--- src/rtl/simd_v2_if.sv ---
// Host bus for simd_v2: chip select, strobes, write data, and registered read/status back.
interface simd_v2_if #(
  parameter int unsigned BW = 8
);
  logic          cs;
  logic          wr;
  logic          rd;
  logic          ad;
  logic          exec;
  logic [BW-1:0] din;
  logic [BW-1:0] dout;
  logic          busy;
  logic          done;

  modport master (output cs, wr, rd, ad, exec, din, input dout, busy, done);
  modport slave  (input cs, wr, rd, ad, exec, din, output dout, busy, done);
endinterface

--- src/rtl/simd_v2.sv ---
// Register-mapped SIMD engine: one lane per cycle of add/sub/mul/MAC into a result buffer.
// Define SIMD_V2_SAT_EN for saturating arithmetic; otherwise results wrap modulo 2^BW.
module simd_v2 #(
  parameter int unsigned LANES = 32,
  parameter int unsigned BW    = 8
) (
  input  logic     clk,
  input  logic     rst,
  simd_v2_if.slave bus
);
  localparam int unsigned AW        = $clog2(2*LANES+2);
  localparam int unsigned LW        = $clog2(LANES);
  localparam int unsigned MODE_ADDR = 2*LANES;
  localparam int unsigned STAT_ADDR = 2*LANES+1;

  typedef enum logic [0:0] {IDLE, RUN} state_t;

  state_t        state_q, state_d;
  logic [LW-1:0] lane_q, lane_d;
  logic          busy_q, busy_d;
  logic          done_q, done_d;
  logic          start_c;

  logic [AW-1:0] addr_q;
  logic [BW-1:0] a_q [LANES];
  logic [BW-1:0] b_q [LANES];
  logic [BW-1:0] r_q [LANES];
  logic [1:0]    mode_q;
  logic [LW-1:0] rptr_q;
  logic [BW-1:0] dout_q;
  logic          done_sticky_q;

  logic          addr_wr_c, data_wr_c, rd_data_c, rd_stat_c;
  logic          is_a_c, is_b_c, is_mode_c, is_stat_c, blocked_c;
  logic [AW-1:0] addr_inc_c;
  logic [LW-1:0] a_idx_c, b_idx_c, rptr_inc_c;
  logic [BW-1:0] a_l, b_l, r_l, lane_res_c;

  // Bus decode; operand/mode writes stall the address while lanes are computing
  always_comb begin
    addr_wr_c  = bus.cs & bus.wr & bus.ad;
    data_wr_c  = bus.cs & bus.wr & ~bus.ad;
    is_a_c     = addr_q < AW'(LANES);
    is_b_c     = (addr_q >= AW'(LANES)) && (addr_q < AW'(MODE_ADDR));
    is_mode_c  = addr_q == AW'(MODE_ADDR);
    is_stat_c  = addr_q == AW'(STAT_ADDR);
    blocked_c  = busy_q & (is_a_c | is_b_c | is_mode_c);
    rd_data_c  = bus.cs & bus.rd & ~busy_q & (addr_q < AW'(STAT_ADDR));
    rd_stat_c  = bus.cs & bus.rd & ~busy_q & is_stat_c;
    addr_inc_c = is_stat_c ? '0 : addr_q + AW'(1);
    a_idx_c    = LW'(addr_q);
    b_idx_c    = LW'(addr_q - AW'(LANES));
    rptr_inc_c = (rptr_q == LW'(LANES-1)) ? '0 : rptr_q + LW'(1);
  end

  assign a_l = a_q[lane_q];
  assign b_l = b_q[lane_q];
  assign r_l = r_q[lane_q];

`ifdef SIMD_V2_SAT_EN
  logic [BW:0]     sum_c, diff_c;
  logic [2*BW-1:0] prod_c;
  logic [2*BW:0]   mac_c;

  // Full-width intermediates so overflow/borrow can be detected and clamped
  always_comb begin
    sum_c  = {1'b0, a_l} + {1'b0, b_l};
    diff_c = {1'b0, a_l} - {1'b0, b_l};
    prod_c = (2*BW)'(a_l) * (2*BW)'(b_l);
    mac_c  = (2*BW+1)'(r_l) + (2*BW+1)'(prod_c);
    case (mode_q)
      2'd0:    lane_res_c = sum_c[BW] ? '1 : sum_c[BW-1:0];
      2'd1:    lane_res_c = diff_c[BW] ? '0 : diff_c[BW-1:0];
      2'd2:    lane_res_c = (|prod_c[2*BW-1:BW]) ? '1 : prod_c[BW-1:0];
      default: lane_res_c = (|mac_c[2*BW:BW]) ? '1 : mac_c[BW-1:0];
    endcase
  end
`else
  always_comb begin
    case (mode_q)
      2'd0:    lane_res_c = a_l + b_l;
      2'd1:    lane_res_c = a_l - b_l;
      2'd2:    lane_res_c = a_l * b_l;
      default: lane_res_c = r_l + a_l * b_l;
    endcase
  end
`endif

  // Lane sequencer: exec starts a pass, done follows the last lane
  always_comb begin
    state_d = state_q;
    lane_d  = lane_q;
    busy_d  = 1'b0;
    done_d  = 1'b0;
    start_c = 1'b0;
    case (state_q)
      IDLE: begin
        if (bus.cs && bus.exec) begin
          state_d = RUN;
          lane_d  = '0;
          busy_d  = 1'b1;
          start_c = 1'b1;
        end
      end
      RUN: begin
        if (lane_q == LW'(LANES-1)) begin
          state_d = IDLE;
          lane_d  = '0;
          done_d  = 1'b1;
        end else begin
          lane_d  = lane_q + LW'(1);
          busy_d  = 1'b1;
        end
      end
      default: state_d = IDLE;
    endcase
  end

  always_ff @(posedge clk) begin
    if (rst) begin
      state_q <= IDLE;
      lane_q  <= '0;
      busy_q  <= 1'b0;
      done_q  <= 1'b0;
    end else begin
      state_q <= state_d;
      lane_q  <= lane_d;
      busy_q  <= busy_d;
      done_q  <= done_d;
    end
  end

  always_ff @(posedge clk) begin
    if (rst) begin
      addr_q        <= '0;
      mode_q        <= '0;
      rptr_q        <= '0;
      dout_q        <= '0;
      done_sticky_q <= 1'b0;
      for (int unsigned i = 0; i < LANES; i++) begin
        a_q[i] <= '0;
        b_q[i] <= '0;
        r_q[i] <= '0;
      end
    end else begin
      if (addr_wr_c) begin
        addr_q <= bus.din[AW-1:0];
      end else if (data_wr_c && !blocked_c) begin
        if (is_a_c)         a_q[a_idx_c] <= bus.din;
        else if (is_b_c)    b_q[b_idx_c] <= bus.din;
        else if (is_mode_c) mode_q       <= bus.din[1:0];
        addr_q <= addr_inc_c;
      end

      if (state_q == RUN) r_q[lane_q] <= lane_res_c;

      if (rd_data_c) dout_q <= r_q[rptr_q];
      else if (rd_stat_c) dout_q <= {busy_q, done_sticky_q, (BW-2)'(0)};

      if (start_c)        rptr_q <= '0;
      else if (rd_data_c) rptr_q <= rptr_inc_c;

      if (done_d)         done_sticky_q <= 1'b1;
      else if (rd_stat_c) done_sticky_q <= 1'b0;
    end
  end

  assign bus.dout = dout_q;
  assign bus.busy = busy_q;
  assign bus.done = done_q;
endmodule

--- src/flat_wrapper.sv ---
// flat-port wrapper written by rule: the top's interface ports become plain ports
module simd_v2_flat 
#(
  parameter int unsigned LANES = 32,
  parameter int unsigned BW    = 8
)
  (clk, rst, bus_cs, bus_wr, bus_rd, bus_ad, bus_exec, bus_din, bus_dout, bus_busy, bus_done);
  simd_v2_if #(.BW(BW)) bus_i ();
  input  logic clk;
  input  logic rst;
  input wire logic [$bits(bus_i.cs)-1:0] bus_cs;
  input wire logic [$bits(bus_i.wr)-1:0] bus_wr;
  input wire logic [$bits(bus_i.rd)-1:0] bus_rd;
  input wire logic [$bits(bus_i.ad)-1:0] bus_ad;
  input wire logic [$bits(bus_i.exec)-1:0] bus_exec;
  input wire logic [$bits(bus_i.din)-1:0] bus_din;
  output wire logic [$bits(bus_i.dout)-1:0] bus_dout;
  output wire logic [$bits(bus_i.busy)-1:0] bus_busy;
  output wire logic [$bits(bus_i.done)-1:0] bus_done;
  assign bus_i.cs = bus_cs;
  assign bus_i.wr = bus_wr;
  assign bus_i.rd = bus_rd;
  assign bus_i.ad = bus_ad;
  assign bus_i.exec = bus_exec;
  assign bus_i.din = bus_din;
  assign bus_dout = bus_i.dout;
  assign bus_busy = bus_i.busy;
  assign bus_done = bus_i.done;
  simd_v2 #(.LANES(LANES), .BW(BW)) u_core (.clk(clk), .rst(rst), .bus(bus_i));
endmodule
--- config.mk ---
export PLATFORM = asap7
export DESIGN_NAME = simd_v2_flat
export DESIGN_NICKNAME = d
export VERILOG_FILES = /design/src/rtl/simd_v2_if.sv /design/src/rtl/simd_v2.sv /design/src/flat_wrapper.sv
export SDC_FILE = /design/constraint.sdc
export NUM_CORES = 1
export LEC_CHECK = 0
export BUFFER_PORTS_ARGS = -buffer_cell BUFx3_ASAP7_75t_R
export CAP_MARGIN = 20
export CORE_UTILIZATION = 58
export CORNER = WC
export CTS_CLUSTER_DIAMETER = 15
export DETAILED_ROUTE_END_ITERATION = 8
export PLACE_DENSITY = 0.79
export SYNTH_ARGS = -nofsm -noshare
export SYNTH_HDL_FRONTEND = slang
export SYNTH_SLANG_ARGS = --single-unit
--- constraint.sdc ---
# times in ps, capacitances in fF
create_clock -name clk -period 1540 [get_ports clk]
set_clock_uncertainty 5 [all_clocks]
set_input_delay 77 -clock clk [delete_from_list [all_inputs] [get_ports clk]]
set_output_delay 77 -clock clk [all_outputs]
set_load 2 [all_outputs]
==> results of run 1 <==
[per-stage QoR]
| step | total power [mW] | area (um^2) |
|---|---|---|
| floorplan | 0.6144 | 655.0 |
| global placement | 0.6302 | 636.6 |
| detailed placement | 0.6306 | 636.6 |
| CTS | 1.005 | 658.1 |
| global route | 1.025 | 662.1 |
| finish | 1.010 | 662.1 |
[timing repair]
action                                 CTS  global route
pin swaps                                1             9
gates cloned                             0             2
hold buffers                             4             2
gates resized for setup                  1            54
setup buffers                            0            18
setup endpoints to repair               27            32
endpoints found under the hold margin   47             2
[power breakdown]
part,switching (mW),total (mW),internal [mW],leakage [nW]
logic,0.0804,0.121,0.0325,7630
registers,0.00302,0.498,0.493,2030
clock network,0.176,0.392,0.215,442
total,0.260,1.01,0.740,10100
[routing by layer]
layer	track usage [%]	vias to the layer above	part of all wire, %
M6	0	0	0.11
M4	3.414	304	15
M7	0	-	0
M1	-	17940	-
M2	34.76	26560	33
M5	1.879	12	2.1
M3	31.15	4116	50
[path summary, 6_finish.rpt]
| kind | from | depth (start not counted) | endpoint | slack, ps |
|---|---|---|---|---|
| worst max-delay path | flip-flop | 27 | u_core.r_q[31][7]$_SDFFCE_PN0P_ | -5 |
| worst min-delay path | bus_din[7] | 2 | u_core.b_q[31][7]$_SDFFCE_PN0P_ | 9 |
| worst max register to register | flip-flop | 27 | u_core.r_q[31][7]$_SDFFCE_PN0P_ | -5 |
| worst min register to register | u_core.r_q[31][2]$_SDFFCE_PN0P_ | 1 | u_core.r_q[31][2]$_SDFFCE_PN0P_ | 78 |
[kinds of logic after synthesis]
| logic type | synth area share (%) |
|---|---|
| AOI/OAI and AO/OA | 32.11 |
| and+or+nand+nor | 19.94 |
| buffers and inverters | 10.28 |
| DFF | 35.97 |
| xor gates and xnor gates | 0.9571 |
| adders and majority gates | 0.7434 |
[state kept, by name, indices dropped and copies added (netlist names), named ones only]
register,flops
u_core.a_q,256
u_core.done_sticky_q,1
u_core.rptr_q,5
u_core.addr_q,7
u_core.r_q,256
u_core.bus.done,1
u_core.lane_q,5
u_core.b_q,256
u_core.bus.dout,8
u_core.mode_q,2
u_core.state_q,1
[cells in the final DEF, fill, tap and decap left out, types with 92 or more instances in the layout]
master,count
OAI21x1,396
BUFx2,92
OR3x1,497
OA211x2,334
OA21x2,485
AO21x1,473
AND2x2,102
INVx1,554
NAND2x1,601
AO32x1,129
AND3x1,92
DFFHQNx1,803
[cells in the mapped netlist, drive strengths merged, types with 7 or more instances]
library cell    n  area share [%]
OA211         334             5.9
BUF           523             6.5
OAI21         396             7.1
OR3           498             6.7
OR4            33            0.52
AO33           52             1.2
OR2            34            0.45
AND2          107             1.5
AO221           7            0.16
NAND2         601             8.0
AO32          129             2.3
AOI21          21            0.37
DFFHQN        808              36
AO21          484             6.5
OA21          485             7.6
AO211          12            0.43
AND3           92             1.2
FA             20            0.62
AOI211          7            0.19
INV           564             3.8
XNOR2          34            0.83
AND4           16            0.25
NOR3            8            0.20
NOR2           83             1.1
[cell type report]
cell class                 instances  share of cell area [%]
multi-input combinational       3486                   53.24
inverter                         564                   3.779
timing repair buffer             187                   2.808
clock inverter                     8                  0.2026
sequential                       808                   35.61
clock buffer                      75                   2.995
tap                              311                   1.370
==> results.cfg, run 1 <==
[sta]
max_freq_mhz = 647.2
slew_viol_final = 0
worst_hold_slack_ps = 8.717
rsz0062_at_grt = yes
tns_ps = -43.56
fin_crit_sh_pct = 100.3
setup_viol = 14
finalHoldViolCount = 0
period_minus_slack_ps = 1545
relSlewSlack_pct = 5.608
setup_ws_ps = -5.223
worstMarginPinSlew_ps = 302.1

[detailed_routing]
wl_m4_mm = 2.387
dr.pass1.iters = 4
via_count = 48930
drtIter0Drc = 1402
wl_per_cell_um = 2.978
antenna_left = 0
avgViaCountPerCell = 8.996
wl_m2_mm = 5.331
route.m3.wl_mm = 8.127
drc = 0
wl_mm = 16.20

[clocking]
cts_made_buffers = 46
cts-htree-levels = 2
clk_pin_slew_ps = 26
cts.sinks = 808
cts_root_buf = BUFx8
cts_buffer_depth = 3
clk-insertion-delay-late_ps = 156
cts_tree = done

[setup_path]
cp_slowest_cell = FAx1
worstSetupPathType = reg -> reg
crit_arrival_ps = 1662
endpoint_kind = flip-flop
critPathBufInv = 6
crit_fanout = 20
critPathTopFamily = adder cells
max_stage_delay_ps = 104
cp-start-kind = flip-flop
crit_top_cell = XNOR2x2
required_ps = 1657

[floorplan]
dieArea_mm2 = 0.001268
initial_core_util_pct = 58.34
pin_count = 25
rows = 124
core_area_mm2 = 0.001123
die_h_um = 35.61
die_w_um = 35.61

[logic_synthesis]
synthesis.nets = 5415
ys_types = 48
ys.flop_type = DFFHQNx1
synthCells = 5380
yosysSeqAreaShare_pct = 35.97
syn_area_um2 = 655.0
ys_seq_elements = 808
ys_warn_count = 1
synth_area_per_cell_um2 = 0.1218
async_reset_ff_share_pct = 0

[grt]
grt_pass1_vias = 41400
grt_pass1_wl_mm = 23.81
grt_overflow = 0
grt_max_degree = 97
track_usage_pct = 14.71

[layout]
multi_input_area_um2 = 352.5
syn_to_final_growth_pct = 1.073
nets = 5128
final-instance-count-excl-fill = 5439
final_layout_size_suffix_gt1_share_pct = 26.93
fin_util_pct = 58.97
seq_area_um2 = 235.7
num_antenna_cells = 0
nFillCells = 5672

[placement]
place_inst = 5330
port-buffer-count = 24
post-dp-hpwl_mm = 10.40
place.gp.congestion = 0.6138
dp_slack_ps = 2.182

[worst_hold_path]
hp-class = in -> reg

[power_and_ir_drop]
ir_drop_mv = 0.8352
power.density_mw_per_mm2 = 1526
leakage_nw = 10100

[status]
violations = setup timing
status = finished with violations

[flow_run]
cap_violations = 0
No activity file was read; power rests on OpenSTA's default activity.
==> run 2, diff against run 1 <==
Settings changed: CORE_UTILIZATION 58 to 56, PLACE_DENSITY 0.79 to 0.74.
Clock period 1540 ps to 1842 ps, I/O delays scaled along.
==> results.cfg, run 2 (synthesis gave the netlist of run 1 again) <==
[detailed_routing]
dr.pass1.iters = 4
wl_mm = 16.31
antenna_left = 0
drc = 0
via_count = 48290
avgViaCountPerCell = 8.978
wl_per_cell_um = 3.032
drtIter0Drc = 1539

[layout]
num_antenna_cells = 0
nets = 5060
final_layout_size_suffix_gt1_share_pct = 25.88
final_common_cell = DFFHQNx1
reg_top3 = u_core.a_q: 256 flops, u_core.b_q: 256 flops, u_core.r_q: 256 flops
syn_to_final_growth_pct = -0.2537
most-common-layout-cells = DFFHQNx1 (803), NAND2x1 (601), INVx1 (554)

[clocking]
cts_root_buf = BUFx8
cts_buffer_depth = 3
clk-insertion-delay-late_ps = 156
clk_pin_slew_ps = 24
cts_setup_buffers = 0
cts_resized = 0
cts_made_buffers = 47
cts_tree = done
ctsHoldBuffers = 3
cts.sinks = 808
cts-htree-levels = 2

[grt]
grt_max_degree = 113
grt_overflow = 0
grt_pass1_wl_mm = 23.87
grt_pass1_vias = 40870
track_usage_pct = 14.36

[worst_hold_path]
min_path_cells = 2
min_from = bus_din[0]
hold-path-endpoint = u_core.a_q[16][0]$_SDFFCE_PN0P_
hp-class = in -> reg

[power_and_ir_drop]
power.density_mw_per_mm2 = 1276
power_mw = 0.8337
leakage_nw = 9824
ir_drop_mv = 0.7549

[setup_path]
required_ps = 1958
cp-start-kind = flip-flop
worstSetupPathType = reg -> reg
rr_endpoint = u_core.r_q[30][7]$_SDFFCE_PN0P_
crit_arrival_ps = 1874
endpoint_kind = flip-flop
crit_fanout = 32
r2r_slack_ps = 84
reg2reg_depth = 25

[sta]
worstMarginPinSlew_ps = 314.6
slew_viol_final = 0
setup_viol = 0
tns_ps = 0
finalHoldViolCount = 0
relSlewSlack_pct = 1.689
period_minus_slack_ps = 1758
max_freq_mhz = 568.8
rsz0062_at_grt = no
fin_crit_sh_pct = 95.44

[floorplan]
rows = 126
die_h_um = 36.20
dieArea_mm2 = 0.001310
die_w_um = 36.20
core_area_mm2 = 0.001161
initial_core_util_pct = 56.42
pin_count = 25

[placement]
place.gp.congestion = 0.6163
post-dp-hpwl_mm = 10.30
port-buffer-count = 24

[status]
status = completed

[flow_run]
cap_violations = 0
-- run 2: cell types whose count changed in the layout (fill, tap and decap cells not counted), moves of 7 or more --
cell / previous run / this run
BUFx2: 92 / 66
BUFx3: 51 / 34
BUFx6f: 18 / 8
BUFx12f: 9 / 0
BUFx4f: 16 / 9
BUFx5: 11 / 18
-- run 2: report_power, final --
group | switching [mW] | internal, mW | total (mW)
Combinational | 0.0670 | 0.0236 | 0.0980
Sequential | 0.00251 | 0.412 | 0.416
Clock | 0.149 | 0.170 | 0.319
Total | 0.219 | 0.605 | 0.834
-- run 2: final cells by class --
cell class / instances / area [um^2]
fill: 5877 / 507.7
multi-input combinational: 3485 / 352.1
sequential: 808 / 235.7
inverter: 564 / 25.00
clock buffer: 75 / 18.81
timing repair buffer: 119 / 10.70
tap: 316 / 9.215
clock inverter: 11 / 1.793
-- run 2: worst max path at each step --
stage / cells past startpoint / endpoint / start / slack [ps]
2_1_floorplan: 29 / u_core.r_q[1][7]$_SDFFCE_PN0P_ / flip-flop / 348
3_3_place_gp: 25 / u_core.r_q[0][7]$_SDFFCE_PN0P_ / flip-flop / 129
3_5_place_dp: 25 / u_core.r_q[0][7]$_SDFFCE_PN0P_ / flip-flop / 123
4_1_cts: 25 / u_core.r_q[29][7]$_SDFFCE_PN0P_ / flip-flop / 112
5_1_grt: 24 / u_core.r_q[31][7]$_SDFFCE_PN0P_ / flip-flop / 35
6_report: 25 / u_core.r_q[30][7]$_SDFFCE_PN0P_ / flip-flop / 84
-- run 2: layer usage --
layer / routed length (um) / part of all wire [%] / track usage, %
M2: 5740 / 35 / 33.86
M3: 8188 / 50 / 30.26
M4: 2018 / 12 / 3.264
M5: 351 / 2.2 / 2.182
M6: 8 / 0.049 / 0
M7: 0 / 0 / 0
-- run 2: stage by stage --
stage	worst slack (ps)	util (%)	cells	hold WS [ps]	cell area, um^2
2_1_floorplan	348.2	-	5380	69.65	655.0
3_5_place_dp	122.7	54.48	5289	76.65	632.6
4_1_cts	112.0	56.28	5378	9.241	653.4
6_report	83.91	56.28	5378	17.64	653.4
5_1_grt	34.99	56.28	5378	9.019	653.4
3_3_place_gp	128.8	54.48	5289	72.21	632.6
-- run 2: critical path: stages, from the launching register on --
cell and delay [ps]:
DFFHQNx3 146, INVx3 61, AND2x2 129, BUFx2 96, AO21x1 47, OR3x1 36
AND4x1 94, AND2x2 57, FAx1 61, BUFx2 47, XNOR2x2 58, XNOR2x2 45
FAx1 71, INVx1 34, FAx1 99, FAx1 52, XNOR2x2 65, XNOR2x2 44
XNOR2x2 63, OR3x1 50, AO211x2 41, AND3x1 32, OR3x1 54, AOI21x1 23
OA31x2 125, OA21x2 67
==> run 3, diff against run 2 <==
Settings changed: CORE_ASPECT_RATIO set to 0.7.
==> results.cfg, run 3 (synthesis gave the netlist of run 1 again) <==
[sta]
slew_viol_final = 0
period_minus_slack_ps = 1798
finalHoldViolCount = 0
tns_ps = 0
setup_viol = 0
fin_crit_sh_pct = 97.63
max_freq_mhz = 556.1
rsz0062_at_grt = no
relSlewSlack_pct = 12.79
worstMarginPinSlew_ps = 279.1

[detailed_routing]
route.m3.wl_mm = 7.228
wl_m2_mm = 6.271
antenna_left = 0
wl_per_cell_um = 3.142
dr.pass1.iters = 5
drc = 0
wl_m4_mm = 2.919
via_count = 49020
avgViaCountPerCell = 9.215
drtIter0Drc = 1404
wl_mm = 16.71

[floorplan]
pin_count = 25
die_h_um = 30.61
rows = 105
core_area_mm2 = 0.001157
die_w_um = 42.88
dieArea_mm2 = 0.001313
initial_core_util_pct = 56.60

[setup_path]
endpoint_kind = flip-flop
crit_fanout = 54
worstSetupPathType = reg -> reg
r2r_slack_ps = 44
reg2reg_depth = 24
required_ps = 1954
crit_end = u_core.r_q[1][7]$_SDFFCE_PN0P_
crit_arrival_ps = 1911
rr_endpoint = u_core.r_q[1][7]$_SDFFCE_PN0P_
cp-start-kind = flip-flop

[placement]
post-dp-hpwl_mm = 10.84
port-buffer-count = 24
place.gp.congestion = 0.6314

[worst_hold_path]
min_from = rst
hp-class = in -> reg

[clocking]
cts_setup_buffers = 0
cts-htree-levels = 2
clk_pin_slew_ps = 25
cts.sinks = 808
cts_root_buf = BUFx8
cts_buffer_depth = 3
cts_made_buffers = 43
clk-insertion-delay-late_ps = 149
ctsHoldBuffers = 0
cts_resized = 0
cts_tree = done

[grt]
grt_overflow = 0
grt_pass1_wl_mm = 24.27
grt_pass1_vias = 40310
track_usage_pct = 14.66
grt_max_degree = 105

[layout]
final_common_cell = DFFHQNx1
num_antenna_cells = 0
fin_util_pct = 56.17
most-common-layout-cells = DFFHQNx1 (803), NAND2x1 (601), INVx1 (554)
final_layout_size_suffix_gt1_share_pct = 25.79
nets = 5061
nFillCells = 5959
reg_top3 = u_core.a_q: 256 flops, u_core.b_q: 256 flops, u_core.r_q: 256 flops
syn_to_final_growth_pct = -0.7502

[power_and_ir_drop]
power.density_mw_per_mm2 = 1257
ir_drop_mv = 0.8048
leakage_nw = 9816

[status]
status = completed

[flow_run]
cap_violations = 0
## run 3: cell count changes in the layout (fill, tap and decap cells not counted), sizes merged
cell | before | now
BUF | 194 | 186
INV | 572 | 577
CKINVDC | 3 | 0
## run 3: how the worst min path moves through the flow
stage | slack [ps] | cells past startpoint | end
3_3_place_gp | 72 | 1 | u_core.r_q[31][2]$_SDFFCE_PN0P_
4_1_cts | 4 | 3 | u_core.b_q[16][1]$_SDFFCE_PN0P_
3_5_place_dp | 73 | 1 | u_core.r_q[31][2]$_SDFFCE_PN0P_
5_1_grt | 3 | 3 | u_core.b_q[16][2]$_SDFFCE_PN0P_
6_report | 14 | 3 | u_core.b_q[16][1]$_SDFFCE_PN0P_
2_1_floorplan | 70 | 1 | u_core.r_q[31][2]$_SDFFCE_PN0P_
## run 3: cell type report
class                           count  area [um^2]  area share, %
Multi-Input combinational cell   3485        352.1          54.16
Sequential cell                   808        235.7          36.26
Inverter                          564        25.00          3.846
Clock buffer                       62        17.09          2.628
Timing Repair Buffer              124        11.31          1.740
Tap cell                          263        7.669          1.180
Clock inverter                     13        1.196         0.1839
## run 3: report_power, final
| part | leakage, nW | internal (mW) | switching, mW |
|---|---|---|---|
| clock network | 388 | 0.156 | 0.146 |
| logic | 7400 | 0.0234 | 0.0675 |
| registers | 2030 | 0.412 | 0.00251 |
## run 3: worst max-delay path, stage by stage, from the launching register on
cell      delay [ps]
DFFHQNx3         170
BUFx5            123
NOR2x1            41
AO21x1            39
AO32x1            46
OA21x2            37
OR4x1             97
AND2x2            61
FAx1             151
XNOR2x2           67
XNOR2x2           58
FAx1              71
INVx1             32
FAx1             100
FAx1              55
XNOR2x2           66
XNOR2x2           44
XNOR2x2           63
OR3x1             50
AO211x2           41
AND3x1            32
OR3x1             54
AOI21x1           23
OA31x2           121
OA21x2            69
## run 3: stage by stage
stage          hold WS, ps  setup slack, ps  cells  instance area (um^2)  power (mW)
3_3_place_gp         71.86            91.00   5244                 631.8      0.5263
2_1_floorplan        69.65            348.2   5380                 655.0      0.5153
3_5_place_dp         72.58            77.69   5244                 631.8      0.5265
4_1_cts              3.663            71.30   5319                 650.1      0.8144
6_report             13.84            43.72   5319                 650.1      0.8171
5_1_grt              2.994            19.28   5319                 650.1      0.8294
## run 3: routing by layer
metal	share of wire, %	GRT usage, %
M2	38	38.74
M3	43	26.27
M4	17	5.279
M5	1.5	1.624
M6	0.21	0.1971
M7	0	0
